The PDK used here is ASAP7 with modified .lib files: the timing, capacitance and power values were changed, while the .lef, .gds and wire RC files are unchanged. All results below are for the modified .lib, and differ from what the original PDK gives.

File: src/rtl/note_lane.sv
// note_lane: per-lane falling-note engine with a spawn queue, hit/miss
// resolution and sprite hit-test for the colour mapper.
module note_lane #(
  parameter logic [9:0] LANE_X  = 10'd150,
  parameter logic [9:0] SPEED   = 10'd2,
  parameter logic [9:0] HIT_TOP = 10'd381,
  parameter logic [9:0] HIT_BOT = 10'd450,
  parameter int         QDEPTH  = 3
) (
  input  logic       Clk,
  input  logic       Reset,
  input  logic       frame_clk,
  input  logic       spawn,
  input  logic       key,
  input  logic [9:0] DrawX,
  input  logic [9:0] DrawY,
  output logic       is_sprite,
  output logic [9:0] x_pos,
  output logic [9:0] y_pos,
  output logic       hit_pulse,
  output logic       miss_pulse,
  output logic [2:0] pending,
  output logic [7:0] hit_count
);
  typedef enum logic [1:0] {IDLE, FALL, HIT, MISS} state_t;
  state_t      state_q;
  logic        frame_q, key_q, hit_q, miss_q;
  logic [9:0]  y_q;
  logic [2:0]  pend_q, pend_d;
  logic [7:0]  hits_q;
  logic [10:0] y_d;
  logic        tick, press, pop, push, in_win;
  assign tick   = frame_clk & ~frame_q;
  assign press  = key & ~key_q;
  assign pop    = (state_q == IDLE) && (pend_q != 3'd0);
  // a spawn arriving alongside a pop always fits, even with a full queue
  assign push   = spawn && ((pend_q < 3'(QDEPTH)) || pop);
  assign pend_d = (push && !pop) ? pend_q + 3'd1 : (pop && !push) ? pend_q - 3'd1 : pend_q;
  assign y_d    = {1'b0, y_q} + {1'b0, SPEED};
  assign in_win = (y_q >= HIT_TOP) && (y_q <= HIT_BOT);
  always_ff @(posedge Clk or posedge Reset) begin
    if (Reset) begin
      state_q <= IDLE;
      frame_q <= 1'b0;
      key_q   <= 1'b0;
      y_q     <= 10'd0;
      pend_q  <= 3'd0;
      hits_q  <= 8'd0;
      hit_q   <= 1'b0;
      miss_q  <= 1'b0;
    end else begin
      frame_q <= frame_clk;
      key_q   <= key;
      pend_q  <= pend_d;
      hit_q   <= 1'b0;
      miss_q  <= 1'b0;
      case (state_q)
        IDLE: if (pop) begin
          state_q <= FALL;
          y_q     <= 10'd0;
        end
        FALL: if (press && in_win) begin
          state_q <= HIT;
          hit_q   <= 1'b1;
          hits_q  <= hits_q + {7'd0, hits_q != 8'hff};
        end else if (tick) begin
          if (y_d > 11'd479) begin
            state_q <= MISS;
            miss_q  <= 1'b1;
          end else y_q <= y_d[9:0];
        end
        default: state_q <= IDLE;
      endcase
    end
  end
  assign is_sprite  = (state_q == FALL)
                   && ({1'b0, DrawX} >= {1'b0, LANE_X}) && ({1'b0, DrawX} < {1'b0, LANE_X} + 11'd40)
                   && ({1'b0, DrawY} >= {1'b0, y_q})    && ({1'b0, DrawY} < {1'b0, y_q} + 11'd40);
  assign x_pos      = LANE_X;
  assign y_pos      = y_q;
  assign hit_pulse  = hit_q;
  assign miss_pulse = miss_q;
  assign pending    = pend_q;
  assign hit_count  = hits_q;
endmodule

File: config.mk
export PLATFORM = asap7
export DESIGN_NAME = note_lane
export DESIGN_NICKNAME = d
export VERILOG_FILES = /design/src/rtl/note_lane.sv
export SDC_FILE = /design/constraint.sdc
export NUM_CORES = 1
export LEC_CHECK = 0
export BC_NLDM_LIB_FILES = /design/modified/asap7sc7p5t_AO_RVT_FF_nldm_211120.lib /design/modified/asap7sc7p5t_INVBUF_RVT_FF_nldm_220122.lib /design/modified/asap7sc7p5t_OA_RVT_FF_nldm_211120.lib /design/modified/asap7sc7p5t_SIMPLE_RVT_FF_nldm_211120.lib /design/modified/asap7sc7p5t_SEQ_RVT_FF_nldm_220123.lib
export BUFFER_PORTS_ARGS = -buffer_cell BUFx2_ASAP7_75t_R
export CORE_UTILIZATION = 43
export CORNER = BC
export DETAILED_ROUTE_END_ITERATION = 10
export PLACE_DENSITY = 0.76
export SLEW_MARGIN = 0
export SYNTH_ARGS = -nofsm -noshare
export SYNTH_HDL_FRONTEND = slang
export SYNTH_SLANG_ARGS = --single-unit
File: constraint.sdc
# times in ps, capacitances in fF
create_clock -name Clk -period 340 [get_ports Clk]
set_clock_uncertainty 20 [all_clocks]
set_input_delay 34 -clock Clk [delete_from_list [all_inputs] [get_ports Clk]]
set_output_delay 34 -clock Clk [all_outputs]
set_load 0.5 [all_outputs]
File: asap7_excerpts/config.mk
# From asap7/config.mk (excerpt)
# A value set with ?= is a default, which the design's own settings replace.
export DONT_USE_CELLS          = *x1p*_ASAP7* *xp*_ASAP7*
export DONT_USE_CELLS          += SDF* ICG*
export MIN_ROUTING_LAYER       ?= M2
export MIN_CLK_ROUTING_LAYER   ?= M4
export MAX_ROUTING_LAYER       ?= M7
File: asap7_excerpts/tech.lef
# From asap7/lef/asap7_tech_1x_201209.lef (excerpt)
LAYER M1
  TYPE ROUTING ;
  DIRECTION VERTICAL ;
  PITCH 0.036 ;
  WIDTH 0.018 ;
END M1
LAYER M2
  TYPE ROUTING ;
  DIRECTION HORIZONTAL ;
  WIDTH 0.018 ;
  PITCH 0.045 0.036 ;
END M2
LAYER M3
  TYPE ROUTING ;
  DIRECTION VERTICAL ;
  PITCH 0.036 ;
  WIDTH 0.018 ;
END M3
LAYER M4
  TYPE ROUTING ;
  DIRECTION HORIZONTAL ;
  PITCH 0.048 ;
  WIDTH 0.024 ;
END M4
LAYER M5
  TYPE ROUTING ;
  DIRECTION VERTICAL ;
  PITCH 0.048 ;
  WIDTH 0.024 ;
END M5
LAYER M6
  TYPE ROUTING ;
  DIRECTION HORIZONTAL ;
  PITCH 0.064 ;
  WIDTH 0.032 ;
END M6
LAYER M7
  TYPE ROUTING ;
  DIRECTION VERTICAL ;
  PITCH 0.064 ;
  WIDTH 0.032 ;
  TYPE ROUTING ;
  DIRECTION VERTICAL ;
END M7
# From asap7/lef/asap7sc7p5t_28_R_1x_220121a.lef (excerpt)
SITE asap7sc7p5t
  CLASS CORE ;
  SIZE 0.054 BY 0.270 ;
END asap7sc7p5t
File: asap7_excerpts/setRC.tcl
# From asap7/setRC.tcl (excerpt)
# Resistance in kohm and capacitance in fF, per um of wire. Final timing uses extracted values instead.
set_layer_rc -layer M2 -resistance 4.62311E-02 -capacitance 1.84542E-01
set_layer_rc -layer M3 -resistance 3.63251E-02 -capacitance 1.53955E-01
set_layer_rc -layer M4 -resistance 2.03083E-02 -capacitance 1.89434E-01
set_layer_rc -layer M5 -resistance 1.93005E-02 -capacitance 1.71593E-01
set_layer_rc -layer M6 -resistance 1.18619E-02 -capacitance 1.76146E-01
set_layer_rc -layer M7 -resistance 1.25311E-02 -capacitance 1.47030E-01
set_wire_rc -signal -resistance 3.23151E-02 -capacitance 1.73323E-01
set_wire_rc -clock -resistance 5.13971E-02 -capacitance 1.44549E-01
File: asap7_excerpts/modified/cells.lib
/* Modified .lib (not the original ASAP7 values) */
/* Excerpt of the modified library that the flow read. It holds, for a selection of cell families,
   the type with the most instances after synthesis of the first run. Some cells of the worst setup
   path after synthesis of the first run are included. Some of that path's arcs have their delay
   table, with only the index points near the path's slews and loads. Where several tables fit an
   arc's edges, the slowest sets its delay; tables that set no delay on this path are left out. The
   other tables are samples, cut to their first index points. All files have the units and
   conditions of the first. Everything else is left out. */
/* /design/modified/asap7sc7p5t_AO_RVT_FF_nldm_211120.lib (modified) */
library (asap7sc7p5t_AO_RVT_FF_nldm_211120) {
  delay_model : table_lookup;
  capacitive_load_unit (1,ff);
  leakage_power_unit : "1pW";
  time_unit : "1ps";
  voltage_unit : "1V";
  input_threshold_pct_fall : 50;
  input_threshold_pct_rise : 50;
  nom_voltage : 0.77;
  output_threshold_pct_fall : 50;
  output_threshold_pct_rise : 50;
  slew_lower_threshold_pct_fall : 10;
  slew_lower_threshold_pct_rise : 10;
  slew_upper_threshold_pct_fall : 90;
  slew_upper_threshold_pct_rise : 90;
  lu_table_template (delay_template_7x7_x1) {
    variable_1 : input_net_transition;
    variable_2 : total_output_net_capacitance;
  }
  power_lut_template (power_template_7x7_x1) {
    variable_1 : input_transition_time;
    variable_2 : total_output_net_capacitance;
  }
  cell (AO21x1_ASAP7_75t_R) {
    area : 0.08748;
    leakage_power () {
      value : 71.3531;
    }
    pin (Y) {
      direction : output;
      function : "(A1 * A2) + (B)";
      max_capacitance : 46.08;
      internal_power () {
        related_pin : "B";
        when : "(!A1 * !A2)";
        rise_power (power_template_7x7_x1) {
          index_1 ("5, 10, 20");
          index_2 ("0.72, 1.44, 2.88");
          values ( \
            "0.156949, 0.164333, 0.170736", \
            "0.149413, 0.155489, 0.162117", \
            "0.145001, 0.150508, 0.157508" \
          );
        }
      }
    }
    pin (A1) {
      direction : input;
      capacitance : 0.533207;
    }
    pin (A2) {
      direction : input;
      capacitance : 0.545389;
    }
    pin (B) {
      direction : input;
      capacitance : 0.545638;
    }
  }
  cell (AO32x1_ASAP7_75t_R) {
    area : 0.11664;
    pin (Y) {
      direction : output;
      function : "(A1 * A2 * A3) + (B1 * B2)";
      max_capacitance : 46.08;
      timing () {
        related_pin : "B1";
        timing_sense : positive_unate;
        timing_type : combinational;
        when : "(A1 * A2 * !A3 * B2)";
        cell_rise (delay_template_7x7_x1) {
          index_1 ("5, 10");
          index_2 ("0.72, 1.44");
          values ( \
            "17.5062, 20.3975", \
            "19.0561, 21.9414" \
          );
        }
      }
    }
    pin (A1) {
      direction : input;
      capacitance : 0.478102;
    }
    pin (A2) {
      direction : input;
      capacitance : 0.403974;
    }
    pin (A3) {
      direction : input;
      capacitance : 0.445005;
    }
    pin (B1) {
      direction : input;
      capacitance : 0.417882;
    }
    pin (B2) {
      direction : input;
      capacitance : 0.381057;
    }
  }
}
/* /design/modified/asap7sc7p5t_INVBUF_RVT_FF_nldm_220122.lib (modified) */
library (asap7sc7p5t_INVBUF_RVT_FF_nldm_211120) {
  lu_table_template (delay_template_7x7_x1) {
    variable_1 : input_net_transition;
    variable_2 : total_output_net_capacitance;
  }
  power_lut_template (power_template_7x7_x1) {
    variable_1 : input_transition_time;
    variable_2 : total_output_net_capacitance;
  }
  cell (BUFx2_ASAP7_75t_R) {
    area : 0.0729;
    leakage_power () {
      value : 126.119;
    }
    pin (Y) {
      direction : output;
      function : "A";
      max_capacitance : 92.16;
    }
    pin (A) {
      direction : input;
      capacitance : 0.4097;
    }
  }
  cell (BUFx6f_ASAP7_75t_R) {
    area : 0.1458;
    pin (Y) {
      direction : output;
      function : "A";
      max_capacitance : 184.32;
      timing () {
        related_pin : "A";
        timing_sense : positive_unate;
        timing_type : combinational;
        cell_fall (delay_template_7x7_x1) {
          index_1 ("10, 20");
          index_2 ("5.76, 11.52");
          values ( \
            "25.1733, 29.8116", \
            "30.3823, 34.9356" \
          );
        }
      }
    }
    pin (A) {
      direction : input;
      capacitance : 0.946544;
    }
  }
  cell (INVx1_ASAP7_75t_R) {
    area : 0.04374;
    leakage_power () {
      value : 53.8167;
    }
    pin (Y) {
      direction : output;
      function : "!A";
      max_capacitance : 46.08;
      internal_power () {
        related_pin : "A";
        rise_power (power_template_7x7_x1) {
          index_1 ("5, 10, 20");
          index_2 ("0.72, 1.44");
          values ( \
            "0.168603, 0.173646", \
            "0.162336, 0.165371", \
            "0.164525, 0.165711" \
          );
        }
      }
    }
    pin (A) {
      direction : input;
      capacitance : 0.683716;
    }
  }
  cell (INVx3_ASAP7_75t_R) {
    area : 0.0729;
    pin (Y) {
      direction : output;
      function : "!A";
      max_capacitance : 92.16;
      timing () {
        related_pin : "A";
        timing_sense : negative_unate;
        timing_type : combinational;
        cell_rise (delay_template_7x7_x1) {
          index_1 ("40, 80");
          index_2 ("2.88, 5.76, 11.52");
          values ( \
            "19.4979, 26.8633, 38.0138", \
            "26.1808, 36.1347, 50.7211" \
          );
        }
      }
    }
    pin (A) {
      direction : input;
      capacitance : 1.95945;
    }
  }
}
/* /design/modified/asap7sc7p5t_OA_RVT_FF_nldm_211120.lib (modified) */
library (asap7sc7p5t_OA_RVT_FF_nldm_211120) {
  lu_table_template (delay_template_7x7_x1) {
    variable_1 : input_net_transition;
    variable_2 : total_output_net_capacitance;
  }
  cell (OAI21x1_ASAP7_75t_R) {
    area : 0.11664;
    leakage_power () {
      value : 87.9116;
    }
    pin (Y) {
      direction : output;
      function : "(!A1 * !A2) + (!B)";
      max_capacitance : 46.08;
      timing () {
        related_pin : "A2";
        timing_sense : negative_unate;
        timing_type : combinational;
        cell_rise (delay_template_7x7_x1) {
          index_1 ("20, 40, 80");
          index_2 ("0.72, 1.44");
          values ( \
            "18.0579, 21.7563", \
            "22.5583, 27.0745", \
            "29.2866, 34.8808" \
          );
        }
      }
    }
    pin (A1) {
      direction : input;
      capacitance : 1.07811;
    }
    pin (A2) {
      direction : input;
      capacitance : 0.93866;
    }
    pin (B) {
      direction : input;
      capacitance : 1.19963;
    }
  }
}
/* /design/modified/asap7sc7p5t_SIMPLE_RVT_FF_nldm_211120.lib (modified) */
library (asap7sc7p5t_SIMPLE_RVT_FF_nldm_250407) {
  lu_table_template (delay_template_7x7) {
    variable_1 : input_net_transition;
    variable_2 : total_output_net_capacitance;
  }
  cell (AND2x2_ASAP7_75t_R) {
    area : 0.08748;
    cell_leakage_power : 84.9922;
    leakage_power () {
      value : 84.9922;
    }
    pin (Y) {
      direction : output;
      function : "(A * B)";
      max_capacitance : 92.16;
    }
    pin (A) {
      direction : input;
      capacitance : 0.446766;
    }
    pin (B) {
      direction : input;
      capacitance : 0.455839;
    }
  }
  cell (AND4x2_ASAP7_75t_R) {
    area : 0.11664;
    pin (Y) {
      direction : output;
      function : "(A * B * C * D)";
      max_capacitance : 92.16;
      timing () {
        related_pin : "D";
        timing_sense : positive_unate;
        timing_type : combinational;
        cell_rise (delay_template_7x7) {
          index_1 ("20, 40");
          index_2 ("1.44, 2.88");
          values ( \
            "28.5222, 31.8566", \
            "30.203, 33.5734" \
          );
        }
      }
    }
    pin (A) {
      direction : input;
      capacitance : 0.51891;
    }
    pin (B) {
      direction : input;
      capacitance : 0.484777;
    }
    pin (C) {
      direction : input;
      capacitance : 0.48298;
    }
    pin (D) {
      direction : input;
      capacitance : 0.496987;
    }
  }
  cell (MAJx2_ASAP7_75t_R) {
    area : 0.13122;
    cell_leakage_power : 141.65;
    leakage_power () {
      value : 141.65;
    }
    pin (Y) {
      direction : output;
      function : "(A * B) + (A * C) + (B * C)";
      max_capacitance : 92.16;
      timing () {
        related_pin : "A";
        timing_sense : positive_unate;
        timing_type : combinational;
        cell_rise (delay_template_7x7) {
          index_1 ("5, 10");
          index_2 ("1.44, 2.88");
          values ( \
            "28.4679, 32.8722", \
            "30.942, 35.3396" \
          );
        }
      }
    }
    pin (A) {
      direction : input;
      capacitance : 0.646887;
    }
    pin (B) {
      direction : input;
      capacitance : 1.22569;
    }
    pin (C) {
      direction : input;
      capacitance : 1.05552;
    }
  }
  cell (NAND2x1_ASAP7_75t_R) {
    area : 0.08748;
    cell_leakage_power : 94.1994;
    leakage_power () {
      value : 94.1994;
    }
    pin (Y) {
      direction : output;
      function : "(!A) + (!B)";
      max_capacitance : 46.08;
      timing () {
        related_pin : "A";
        timing_sense : negative_unate;
        timing_type : combinational;
        cell_rise (delay_template_7x7) {
          index_1 ("5, 10");
          index_2 ("0.72, 1.44, 2.88");
          values ( \
            "7.52229, 9.46448, 13.2398", \
            "9.11216, 11.066, 14.867" \
          );
        }
      }
    }
    pin (A) {
      direction : input;
      capacitance : 1.12214;
    }
    pin (B) {
      direction : input;
      capacitance : 1.12377;
    }
  }
  cell (NOR2x1_ASAP7_75t_R) {
    area : 0.08748;
    cell_leakage_power : 77.9839;
    leakage_power () {
      value : 77.9839;
    }
    pin (Y) {
      direction : output;
      function : "(!A * !B)";
      max_capacitance : 46.08;
      timing () {
        related_pin : "A";
        timing_sense : negative_unate;
        timing_type : combinational;
        cell_rise (delay_template_7x7) {
          index_1 ("5, 10, 20");
          index_2 ("0.72, 1.44");
          values ( \
            "7.41358, 9.47765", \
            "8.74522, 10.8752", \
            "10.4608, 13.0003" \
          );
        }
      }
    }
    pin (A) {
      direction : input;
      capacitance : 0.947813;
    }
    pin (B) {
      direction : input;
      capacitance : 0.960645;
    }
  }
  cell (OR3x1_ASAP7_75t_R) {
    area : 0.08748;
    cell_leakage_power : 82.9996;
    leakage_power () {
      value : 82.9996;
    }
    pin (Y) {
      direction : output;
      function : "(A) + (B) + (C)";
      max_capacitance : 46.08;
    }
    pin (A) {
      direction : input;
      capacitance : 0.62101;
    }
    pin (B) {
      direction : input;
      capacitance : 0.582528;
    }
    pin (C) {
      direction : input;
      capacitance : 0.613955;
    }
  }
  cell (OR5x2_ASAP7_75t_R) {
    area : 0.13122;
    pin (Y) {
      direction : output;
      function : "(A) + (B) + (C) + (D) + (E)";
      max_capacitance : 92.16;
      timing () {
        related_pin : "B";
        timing_sense : positive_unate;
        timing_type : combinational;
        cell_fall (delay_template_7x7) {
          index_1 ("10, 20");
          index_2 ("2.88, 5.76");
          values ( \
            "57.9464, 66.359", \
            "60.985, 69.4008" \
          );
        }
      }
    }
    pin (A) {
      direction : input;
      capacitance : 0.5389;
    }
    pin (B) {
      direction : input;
      capacitance : 0.496416;
    }
    pin (C) {
      direction : input;
      capacitance : 0.494526;
    }
    pin (D) {
      direction : input;
      capacitance : 0.494408;
    }
    pin (E) {
      direction : input;
      capacitance : 0.534283;
    }
  }
  cell (TIEHIx1_ASAP7_75t_R) {
    area : 0.04374;
    cell_leakage_power : 0.847549;
    leakage_power () {
      value : 0.847549;
    }
    pin (H) {
      direction : output;
      function : "1";
    }
  }
  cell (XNOR2x2_ASAP7_75t_R) {
    area : 0.16038;
    cell_leakage_power : 152.821;
    leakage_power () {
      value : 152.821;
    }
    pin (Y) {
      direction : output;
      function : "(A * B) + (!A * !B)";
      max_capacitance : 92.16;
      timing () {
        related_pin : "A";
        timing_sense : non_unate;
        timing_type : combinational;
        cell_rise (delay_template_7x7) {
          index_1 ("5, 10");
          index_2 ("1.44, 2.88");
          values ( \
            "24.675, 27.3732", \
            "26.0499, 28.7546" \
          );
        }
      }
    }
    pin (A) {
      direction : input;
      capacitance : 0.76839;
    }
    pin (B) {
      direction : input;
      capacitance : 0.720181;
    }
  }
}
/* /design/modified/asap7sc7p5t_SEQ_RVT_FF_nldm_220123.lib (modified) */
library (asap7sc7p5t_SEQ_RVT_FF_nldm_220123) {
  lu_table_template (delay_template_7x7) {
    variable_1 : input_net_transition;
    variable_2 : total_output_net_capacitance;
  }
  power_lut_template (passive_power_template_7x1) {
    variable_1 : input_transition_time;
  }
  cell (DFFASRHQNx1_ASAP7_75t_R) {
    area : 0.37908;
    leakage_power () {
      value : 284.1;
    }
    pin (QN) {
      direction : output;
      function : "IQN";
      max_capacitance : 46.08;
      timing () {
        related_pin : "CLK";
        timing_sense : non_unate;
        timing_type : rising_edge;
        cell_fall (delay_template_7x7) {
          index_1 ("5, 10, 20");
          index_2 ("0.72, 1.44, 2.88");
          values ( \
            "39.8094, 44.0804, 50.9647", \
            "41.4795, 45.7559, 52.641", \
            "44.5339, 48.8036, 55.698" \
          );
        }
      }
    }
    pin (CLK) {
      direction : input;
      capacitance : 0.49812;
      internal_power () {
        when : "(!D * !RESETN * !SETN * !QN)";
        rise_power (passive_power_template_7x1) {
          index_1 ("5, 10, 20");
          values ( \
            "0.26091, 0.257135, 0.253478" \
          );
        }
      }
    }
    pin (D) {
      direction : input;
      capacitance : 0.617195;
    }
    pin (RESETN) {
      direction : input;
      capacitance : 0.79488;
    }
    pin (SETN) {
      direction : input;
      capacitance : 1.15282;
    }
    ff (IQN,IQNN) {
      clear : "!SETN";
      clocked_on : "CLK";
      next_state : "!D";
      preset : "!RESETN";
    }
  }
}
The following results are with the modified .lib, not the original.
# Use of the excerpt's cells after synthesis of the first run
# synth_cell_usage
cell,count,total_area_um2
INVx1,33,1.443
DFFASRHQNx1,26,9.856
BUFx2,19,1.385
AO21x1,16,1.400
OAI21x1,10,1.166
NAND2x1,10,0.875
OR3x1,8,0.700
AND2x2,6,0.525
NOR2x1,6,0.525
XNOR2x2,5,0.802
BUFx6f,3,0.437
MAJx2,3,0.394
AO32x1,3,0.350
OR5x2,1,0.131
AND4x2,1,0.117
INVx3,1,0.073
TIEHIx1,1,0.044
types not in the excerpt (24),60,7.246
all cells,212,27.469

# Worst setup path after synthesis of the first run, arc by arc
# Ideal clock, no wire load.
# synth_path_start
kind,reg-to-reg
launch_clock_arrival_ps,0.0
# synth_arcs
cell,pins,edges,input_transition_ps,output_load_fF,arc_delay_ps,t_out_ps
DFFASRHQNx1,CLK to QN,rise to fall,0.0,0.94,39.5,39.5
BUFx6f,A to Y,fall to fall,17.2,6.54,29.6,69.0
OR5x2,B to Y,fall to fall,15.5,4.57,64.6,133.6
OAI21x1,A2 to Y,fall to rise,33.1,0.50,19.7,153.3
AND4x2,D to Y,rise to rise,22.5,1.85,29.7,182.9
BUFx12f,A to Y,rise to rise,13.5,4.49,23.1,206.1
AOI221x1,C to Y,rise to fall,10.8,6.38,31.2,237.2
INVx3,A to Y,fall to rise,70.7,3.68,27.2,264.4
AO21x1,B to Y,rise to rise,33.6,0.42,15.6,280.0
AO32x1,B1 to Y,rise to rise,6.8,0.95,19.0,299.0
BUFx6f,A to Y,rise to rise,12.1,0.62,20.1,319.1
# synth_capture
t_arrival_ps,319.1
required_ps,304.0
setup_slack_ps,-15.1

The following results are with the modified .lib, not the original.
==> results of run 1 <==
-- registers in the layout (all words and copies together), names as in the netlist --
name	cells
frame_q	1
hit_count	8
hit_pulse	1
key_q	1
miss_pulse	1
pending	3
state_q	2
y_pos	9
-- report_power, final --
part | internal (W) | total [W] | leakage [nW] | switching [W]
sequential | 0.0000926 | 0.000116 | 4.34 | 0.0000235
combinational | 0.000147 | 0.000256 | 20.5 | 0.000109
clock | 0.0000135 | 0.0000450 | 0.189 | 0.0000315
total | 0.000253 | 0.000417 | 25.1 | 0.000164
-- layout make-up --
cell class,count,area (µm²),share of cell area [%]
multi-input combinational,124,13.7,39.2
clock buffer,3,0.219,0.625
sequential,26,9.86,28.2
inverter,35,1.57,4.50
timing repair buffer,80,6.31,18.0
tap,58,1.69,4.84
tie,37,1.62,4.63
-- critical path: cells and delay by family (launching register included) --
kind                       cells  cell delay, ps
AOI/OAI and AO/OA              4              72
DFF                            1              62
buffers and inverters          2              59
adders and majority gates      1              42
xor gates and xnor gates       1              30
and+or+nand+nor                1              20
-- metal layers --
layer,up-vias,track usage [%]
M2,1123,12.7
M6,0,0
M4,28,1.93
M1,854,-
M7,-,0
M3,113,13.1
M5,0,2.14
-- layout by cell type, fill, tap and decap left out, types with 6 or more instances in the layout --
cell type and instances:
BUFx3 28, AO21x1 16, BUFx2 54, NOR2x1 6, TIEHIx1 30, OR3x1 8
DFFASRHQNx1 26, AND2x2 6, INVx1 33, OR2x2 6, AOI21x1 7, OAI21x1 10
NAND2x1 9, TIELOx1 7
-- worst min-delay path by stage --
stage,end,startpoint,cells past startpoint,slack (ps)
2_1_floorplan,frame_q,frame_clk,0,3
3_3_place_gp,frame_q,frame_clk,1,24
3_5_place_dp,key_q,key,1,24
4_1_cts,pending[2],spawn,4,0.7
5_1_grt,pending[2],spawn,4,0.9
6_report,pending[2],spawn,4,2
-- cell families after synthesis --
group                      count (synthesis)
xor gates and xnor gates                   9
other                                      2
and+or+nand+nor                           57
adders and majority gates                  3
buffers and inverters                     60
DFF                                       26
AOI/OAI and AO/OA                         55
-- timing repair --
action,CTS,global route
endpoints found under the setup margin,1,5
gates resized for setup,3,0
hold buffers,7,0
pin swaps,1,8
hold endpoints to repair,6,0
setup buffers,3,9
gates cloned,0,0
-- through the flow --
stage | power (W) | cells | utilization [%] | cell area, µm²
2_1_floorplan | 0.000317 | 247 | - | 29.0
3_3_place_gp | 0.000357 | 341 | 53.3 | 33.1
3_5_place_dp | 0.000360 | 341 | 53.3 | 33.1
4_1_cts | 0.000416 | 354 | 55.0 | 34.2
5_1_grt | 0.000436 | 363 | 56.3 | 35.0
6_report | 0.000417 | 363 | 56.3 | 35.0
==> results_dict.tcl, run 1 <==
set metrics [dict create \
    whs_ps 2.21 \
    grt_pass1_wl_um 837 \
    synth-compound-area-share_pct 23.1 \
    reg2reg_to "hit_count[6]" \
    synthToLayoutAreaGrowth_pct 27.3 \
    cts_made_buffers 3 \
    slowest_delay_ps 62 \
    htreeDepth 1 \
    regToRegSetupSlack_ps 4 \
    routed-wl-m4_um 45 \
    reg2reg_depth 8 \
    fmax_mhz 2510 \
    synth-main-ff-cell "DFFASRHQNx1" \
    ys_async_sr_fraction_pct 100 \
    fin_crit_ps 399 \
    dp_hpwl_um 394 \
    die_h_um 9.99 \
    startpoint_type "flip-flop" \
    cts_tree "done" \
    grt_pass1_vias 2037 \
    synth_top_cell_by_area "DFFASRHQNx1" \
    synthAdderAreaFrac_pct 1.43 \
    synth-simple-area-share_pct 19.9 \
    synthTopCellsByCount "33 x INVx1, 26 x DFFASRHQNx1, 19 x BUFx2, 16 x AO21x1" \
    crit_required_ps 286 \
    clock-sinks 26 \
    violations "negative setup slack" \
    tns_ps -59.1 \
    ys_top_cells_by_area "DFFASRHQNx1 36%, INVx1 5.3%, AO21x1 5.1%, BUFx2 5.0%, OAI21x1 4.2%" \
    die_x_um 9.99 \
    start_util_pct 44.2 \
    diodes 0 \
    grt_max_degree 27 \
    wl_per_cell_um 1.36 \
    crit_end "is_sprite" \
    avgSynthCellArea_um2 0.130 \
    status "finished, violations left" \
    path_common_cell "BUFx3" \
    power_density_nw_per_um2 11900 \
    slew_violations 0 \
    core-area_um2 62.2 \
    cpMaxStageDelayCell "DFFASRHQNx1" \
    worst-setup-path-type "flip-flop to primary output" \
    place_congestion 0.516 \
    via_count 2118 \
    ys_seq_elements 26 \
    end_kind "primary output" \
    first_pass_iters 4 \
    synth.most_common_cell "INVx1" \
    portBuffers 45 \
    ios 59 \
    path_clk_slew_ps 50 \
    rows 29 \
    clkLatencyLatePin_ps 61 \
    routed_via_density 5.83 \
    drive_gt1_share_pct 41.0 \
    synth.distinct_cells 41 \
    grt_usage_pct 6.19 \
    routed_wl_um 494 \
    slew_headroom_pct 24.7 \
    synthCells 212 \
    cp.arrival_ps 345 \
    post-place-ws_ps 7.39 \
    synth-xor-area-share_pct 5.25 \
    ir_worst_vdd_uv 2160 \
    routed.top_layer "M5" \
    layout_setup_ws_ps -59.1 \
    ys_warn_count 1 \
    finalCritPeriodShare_pct 117 \
    synth_area_um2 27.5 \
    synth_top_cell_area_share_pct 35.9 \
    fin_nets 332 \
    antenna_left 0 \
    hp-class "input port to flip-flop" \
    p_leak_nw 25.1 \
    cap_violations 0 \
    worst_slew_pin_slew_ps 241 \
    critPathLaunch "y_pos[4]" \
    route.m3.wl_um 245 \
    clockBufferDepth 2 \
    seq_area_frac_synth_pct 35.9 \
    grt-ovfl-total 0 \
    timing_hold_violations_final 0 \
    drt_iter0_markers 19 \
    rsz0062_at_grt "yes" \
    cts-root-buf "BUFx2" \
    setup_viol 1 \
    crit_path_max_fanout 5 \
    synth_comb_area_leader "compound AO/OA/AOI/OAI gates" \
    wl_m2_um 181 \
    final.fill_count 372 \
    die_area_um2 99.8 \
    crit_path_cell_trace "BUFx3, XOR2x2, OA21x2, AO222x2, AND3x1, OAI22x1, MAJx2, AOI221x1, BUFx3" \
    drcViolationCount 0 \
    rr_startpoint "y_pos[4]" \
]
No activity file was read; power rests on OpenSTA's default activity.
==> inputs of run 2 (changes only) <==
--- a/config.mk
+++ b/config.mk
@@ -7,6 +7,7 @@
 export LEC_CHECK = 0
 export BC_NLDM_LIB_FILES = /design/modified/asap7sc7p5t_AO_RVT_FF_nldm_211120.lib /design/modified/asap7sc7p5t_INVBUF_RVT_FF_nldm_220122.lib /design/modified/asap7sc7p5t_OA_RVT_FF_nldm_211120.lib /design/modified/asap7sc7p5t_SIMPLE_RVT_FF_nldm_211120.lib /design/modified/asap7sc7p5t_SEQ_RVT_FF_nldm_220123.lib
 export BUFFER_PORTS_ARGS = -buffer_cell BUFx2_ASAP7_75t_R
+export CORE_ASPECT_RATIO = 0.6
 export CORE_UTILIZATION = 43
 export CORNER = BC
 export DETAILED_ROUTE_END_ITERATION = 10
The following results are with the modified .lib, not the original.
==> run 2 against run 1 <==
The flow still finishes with violations (negative setup slack). Global-route usage rose by 0.16 points. Sequential power barely moved. Via count rose by 2.8%. Setup slack got worse by 1.9 ps. Combinational power rose by 11%. Core utilization rose by 1.8 points.
==> results_dict.tcl, run 2 (synthesized netlist as in run 1, its figures left out) <==
set metrics [dict create \
    crit_path_max_fanout 5 \
    p_switching_w 0.000174 \
    clock-sinks 26 \
    cts_tree "done" \
    cts_made_buffers 3 \
    final_cell_mix "56 x BUFx2, 33 x INVx1, 30 x TIEHIx1, 26 x DFFASRHQNx1, 26 x BUFx3" \
    tns_ps -141 \
    cap_violations 0 \
    largest_register_ffs 9 \
    wl_per_cell_um 1.50 \
    first_pass_iters 3 \
    grt_usage_pct 6.35 \
    routed_wl_um 530 \
    cp.arrival_ps 347 \
    p_leak_nw 26.3 \
    crit_required_ps 286 \
    clkLatencyLatePin_ps 61 \
    synthToLayoutAreaGrowth_pct 28.9 \
    worst-setup-path-type "flip-flop to primary output" \
    timing_hold_violations_final 0 \
    clockBufferDepth 2 \
    finish.utilization_pct 58.1 \
    slew_headroom_pct 69.8 \
    die_x_um 12.3 \
    reg2reg_depth 9 \
    status "finished, violations left" \
    place_congestion 0.524 \
    rsz0062_at_grt "yes" \
    drive_gt1_share_pct 41.9 \
    slew_violations 0 \
    critPathLaunch "y_pos[3]" \
    fin_nets 336 \
    finalCritPeriodShare_pct 118 \
    final_common_cell "BUFx2" \
    fmax_mhz 2490 \
    htreeDepth 1 \
    dpl-instance-area_um2 32.6 \
    path_common_cell "MAJx2" \
    portBuffers 45 \
    diodes 0 \
    via_count 2178 \
    drcViolationCount 0 \
    seq_power_share_pct 24.9 \
    crit_path_cell_trace "OA21x2, NAND2x1, OA211x2, AO22x2, MAJx2, MAJx2, AOI221x1, BUFx3" \
    rr_startpoint "y_pos[2]" \
    p_sw_share_pct 36.8 \
    crit_end "is_sprite" \
    slowest_delay_ps 62 \
    cpMaxStageDelayCell "DFFASRHQNx1" \
    cts-root-buf "BUFx2" \
    layout_setup_ws_ps -61.0 \
    worst_slew_pin_slew_ps 96.5 \
    p_clk_share_pct 14.7 \
    drt_iter0_markers 52 \
    power_density_nw_per_um2 13300 \
    grt_pass1_wl_um 849 \
    grt_pass1_vias 1968 \
    post-place-ws_ps 6.49 \
    dp_hpwl_um 412 \
    routed_via_density 6.15 \
    reg2reg_to "hit_count[6]" \
    regToRegSetupSlack_ps -15 \
    path_clk_slew_ps 50 \
    grt_max_degree 27 \
    ios 59 \
    fin_crit_ps 401 \
    die_area_um2 101 \
    grt-ovfl-total 0 \
    p_comb_share_pct 60.4 \
    hp-class "input port to asynchronous set/reset pin" \
    die_h_um 8.19 \
    end_kind "primary output" \
    rows 22 \
    startpoint_type "flip-flop" \
    stdcell_area_um2 35.4 \
    intPower_w 0.000298 \
    core-area_um2 60.9 \
    start_util_pct 45.1 \
    setup_viol 10 \
    ir_worst_vdd_uv 6320 \
    violations "negative setup slack" \
    antenna_left 0 \
]
==> run 2: worst max-delay path, delay by kind of cell (launching register included) <==
kind,cells,cell delay [ps]
fa+ha+maj,2,70
flops,1,62
buf+inv,1,24
compound gates,4,122
simple gates,1,7
==> run 2: worst min-delay path by stage <==
stage,slack (ps),end,startpoint,cells after the start
6_report,14,y_pos[3],Reset,4
5_1_grt,14,key_q,key,4
4_1_cts,12,pending[0],Reset,4
3_5_place_dp,24,key_q,key,1
3_3_place_gp,24,key_q,key,1
2_1_floorplan,3,frame_q,frame_clk,0
==> run 2: final cells by class <==
class	instances	area, µm²
clock buffer	4	0.452
fill	334	25.5
multi-input combinational	124	13.8
timing repair buffer	84	6.87
tap	44	1.28
inverter	35	1.57
sequential	26	9.86
tie	37	1.62
==> run 2: power groups by stage <==
stage               Combinational [W]  Clock [W]  Sequential (W)
floorplan                    0.000212          0        0.000104
global placement             0.000238          0        0.000123
detailed placement           0.000239          0        0.000123
CTS                          0.000271  0.0000701        0.000117
global route                 0.000297  0.0000739        0.000120
finish                       0.000285  0.0000693        0.000117
==> run 2: layer usage <==
| layer | wire, µm | vias to the layer above | track usage, % |
|---|---|---|---|
| M3 | 225 | 131 | 10.9 |
| M2 | 219 | 1156 | 15.9 |
| M7 | 0 | - | 0 |
| M1 | - | 863 | - |
| M4 | 61 | 28 | 2.42 |
| M6 | 0 | 0 | 0 |
| M5 | 23 | 0 | 2.10 |
==> run 2: what timing repair did <==
action | 4_1_cts | 5_1_grt
pin swaps | 3 | 6
setup buffers | 7 | 8
hold buffers | 9 | 0
endpoints found under the hold margin | 32 | 0
resized for setup | 5 | 4
endpoints found under the setup margin | 1 | 14
==> run 2: stage by stage <==
step                cells  power, W  hold slack [ps]
finish                354  0.000471             13.7
global route          354  0.000490             14.0
CTS                   346  0.000458             12.2
detailed placement    326  0.000363             24.2
global placement      326  0.000360             23.8
floorplan             247  0.000317             3.13
==> inputs of run 3 (changes only) <==
--- a/config.mk
+++ b/config.mk
@@ -11,7 +11,7 @@
 export CORE_UTILIZATION = 43
 export CORNER = BC
 export DETAILED_ROUTE_END_ITERATION = 10
-export PLACE_DENSITY = 0.76
+export PLACE_DENSITY = 0.73
 export SLEW_MARGIN = 0
 export SYNTH_ARGS = -nofsm -noshare
 export SYNTH_HDL_FRONTEND = slang
==> constraint.sdc (replaced) <==
# times in ps, capacitances in fF
create_clock -name Clk -period 510 [get_ports Clk]
set_clock_uncertainty 20 [all_clocks]
set_input_delay 51 -clock Clk [delete_from_list [all_inputs] [get_ports Clk]]
set_output_delay 51 -clock Clk [all_outputs]
set_load 0.5 [all_outputs]
The following results are with the modified .lib, not the original.
==> run 3 against run 2 <==
The run now ends clean. Routed wire length decreased by 8.9%. Register-to-register slack improved by 160 ps. Sequential power decreased by 24%. Total power decreased by 45%. Critical path depth unchanged. First-iteration DRC count increased by 3.8%. Largest power group unchanged. Highest routed layer unchanged.
==> results_dict.tcl, run 3 (synthesized netlist as in run 1, its figures left out) <==
set metrics [dict create \
    grt_max_degree 27 \
    path_clk_slew_ps 54 \
    power_w 0.000257 \
    intPower_w 0.000148 \
    rows 22 \
    rsz0062_at_grt "no" \
    setup_viol 0 \
    p_clk_share_pct 13.1 \
    postCtsSetupRepairBufs 0 \
    worst-setup-path-type "flip-flop to primary output" \
    die_x_um 12.3 \
    seq_power_share_pct 34.7 \
    p_leak_nw 19.9 \
    routed_wl_um 483 \
    routed_via_density 6.01 \
    fmax_mhz 2200 \
    fin_crit_ps 455 \
    route.m3.wl_um 189 \
    die_h_um 8.19 \
    cts-resized-gates 0 \
    start_util_pct 45.1 \
    clock-sinks 26 \
    multiInputGateArea_um2 13.6 \
    slew_violations 0 \
    clkLatencyLatePin_ps 64 \
    wl_per_cell_um 1.51 \
    core-area_um2 60.9 \
    cts_made_buffers 3 \
    cp.arrival_ps 384 \
    path_common_cell "MAJx2" \
    worst-path-buf-inv 2 \
    dp_hpwl_um 386 \
    crit_family "flip-flops" \
    status "complete, no violations" \
    cts_tree "done" \
    timing_hold_violations_final 0 \
    worst_slew_pin_slew_ps 242 \
    fin_nets 302 \
    drive_gt1_share_pct 34.1 \
    synthToLayoutAreaGrowth_pct 16.1 \
    power_density_nw_per_um2 8050 \
    regToRegSetupSlack_ps 148 \
    end_kind "primary output" \
    startpoint_type "flip-flop" \
    crit_path_max_fanout 11 \
    die_area_um2 101 \
    tns_ps 0 \
    grt_pass1_vias 1788 \
    slowest_delay_ps 83 \
    p_comb_share_pct 52.1 \
    seqCellArea_um2 9.86 \
    grt_usage_pct 5.97 \
    p_switching_w 0.000108 \
    portBuffers 45 \
    first_pass_iters 3 \
    final.fill_count 341 \
    final_cell_mix "53 x BUFx2, 33 x INVx1, 30 x TIEHIx1, 26 x DFFASRHQNx1, 16 x AO21x1" \
    final_common_cell "BUFx2" \
    cpMaxStageDelayCell "DFFASRHQNx1" \
    grt-ovfl-total 0 \
    routed-wl-m4_um 55 \
    htreeDepth 1 \
    cts-root-buf "BUFx2" \
    grt_pass1_wl_um 801 \
    largest_register_ffs 9 \
    crit_required_ps 439 \
    crit_path_cell_trace "INVx2, OR2x2, OA211x2, AO22x1, MAJx2, MAJx2, AOI221x1, BUFx2" \
    finalCritPeriodShare_pct 89.2 \
    wl_m2_um 211 \
    via_count 1922 \
    diodes 0 \
    ir_worst_vdd_uv 3510 \
    clockBufferDepth 2 \
    p_sw_share_pct 42.2 \
    hp-class "input port to flip-flop" \
    drcViolationCount 0 \
    place_congestion 0.520 \
    cap_violations 0 \
    ios 59 \
    slew_headroom_pct 24.5 \
    drt_iter0_markers 54 \
    antenna_left 0 \
]
[run 3: cell count changes in the layout (fill, tap and decap cells not counted), sizes merged]
| cell | previous run | this run |
|---|---|---|
| BUF | 88 | 53 |
| INV | 35 | 36 |
[run 3: routing by layer]
metal	global-route usage, %	part of all wire, %	vias to the layer above
M1	-	-	795
M2	15.2	44	1005
M3	9.68	39	94
M4	2.61	11	28
M5	2.10	5.6	0
M6	0	0	0
M7	0	0	-
[run 3: area by class of cell]
class	count	area share, %
tie	37	5.07
timing repair buffer	50	11.4
sequential	26	30.9
clock buffer	3	0.686
tap	44	4.02
inverter	35	4.94
clock inverter	1	0.229
multi-input combinational	124	42.7
[run 3: stage by stage]
stage | worst slack [ps] | instances | hold WS (ps) | utilization [%] | area [µm²]
finish | 55.1 | 320 | 10.2 | 52.3 | 31.9
CTS | 55.6 | 320 | 10.1 | 52.3 | 31.9
floorplan | 155 | 247 | 20.1 | - | 29.0
global placement | 133 | 311 | 27.4 | 51.3 | 31.2
global route | 41.9 | 320 | 7.28 | 52.3 | 31.9
detailed placement | 132 | 311 | 28.0 | 51.3 | 31.2
[run 3: path summary, 6_finish.rpt]
path                               from      endpoint  depth (start not counted)
hold reg to reg            hit_count[7]  hit_count[7]                          1
setup reg to reg               y_pos[3]      y_pos[4]                          7
hold / removal                      key         key_q                          3
min in group asynchronous         Reset    pending[0]                          2
setup / recovery               y_pos[6]     is_sprite                          8
max in group asynchronous         Reset  hit_count[6]                          2
[run 3: timing repair]
item	in CTS	in global routing
hold buffers	5	0
endpoints found under the setup margin	0	0
hold endpoints to repair	7	0
[run 3: worst min-delay path: stages]
cell	delay (ps)
BUFx2	17
BUFx2	23
BUFx2	23
[run 3: power groups by stage]
stage                     clock (W)  combinational (W)  sequential [W]
after detailed placement          0           0.000133       0.0000906
after floorplan                   0           0.000140       0.0000694
after global routing      0.0000359           0.000140       0.0000918
after global placement            0           0.000132       0.0000901
after CTS                 0.0000341           0.000134       0.0000893
final                     0.0000338           0.000134       0.0000892
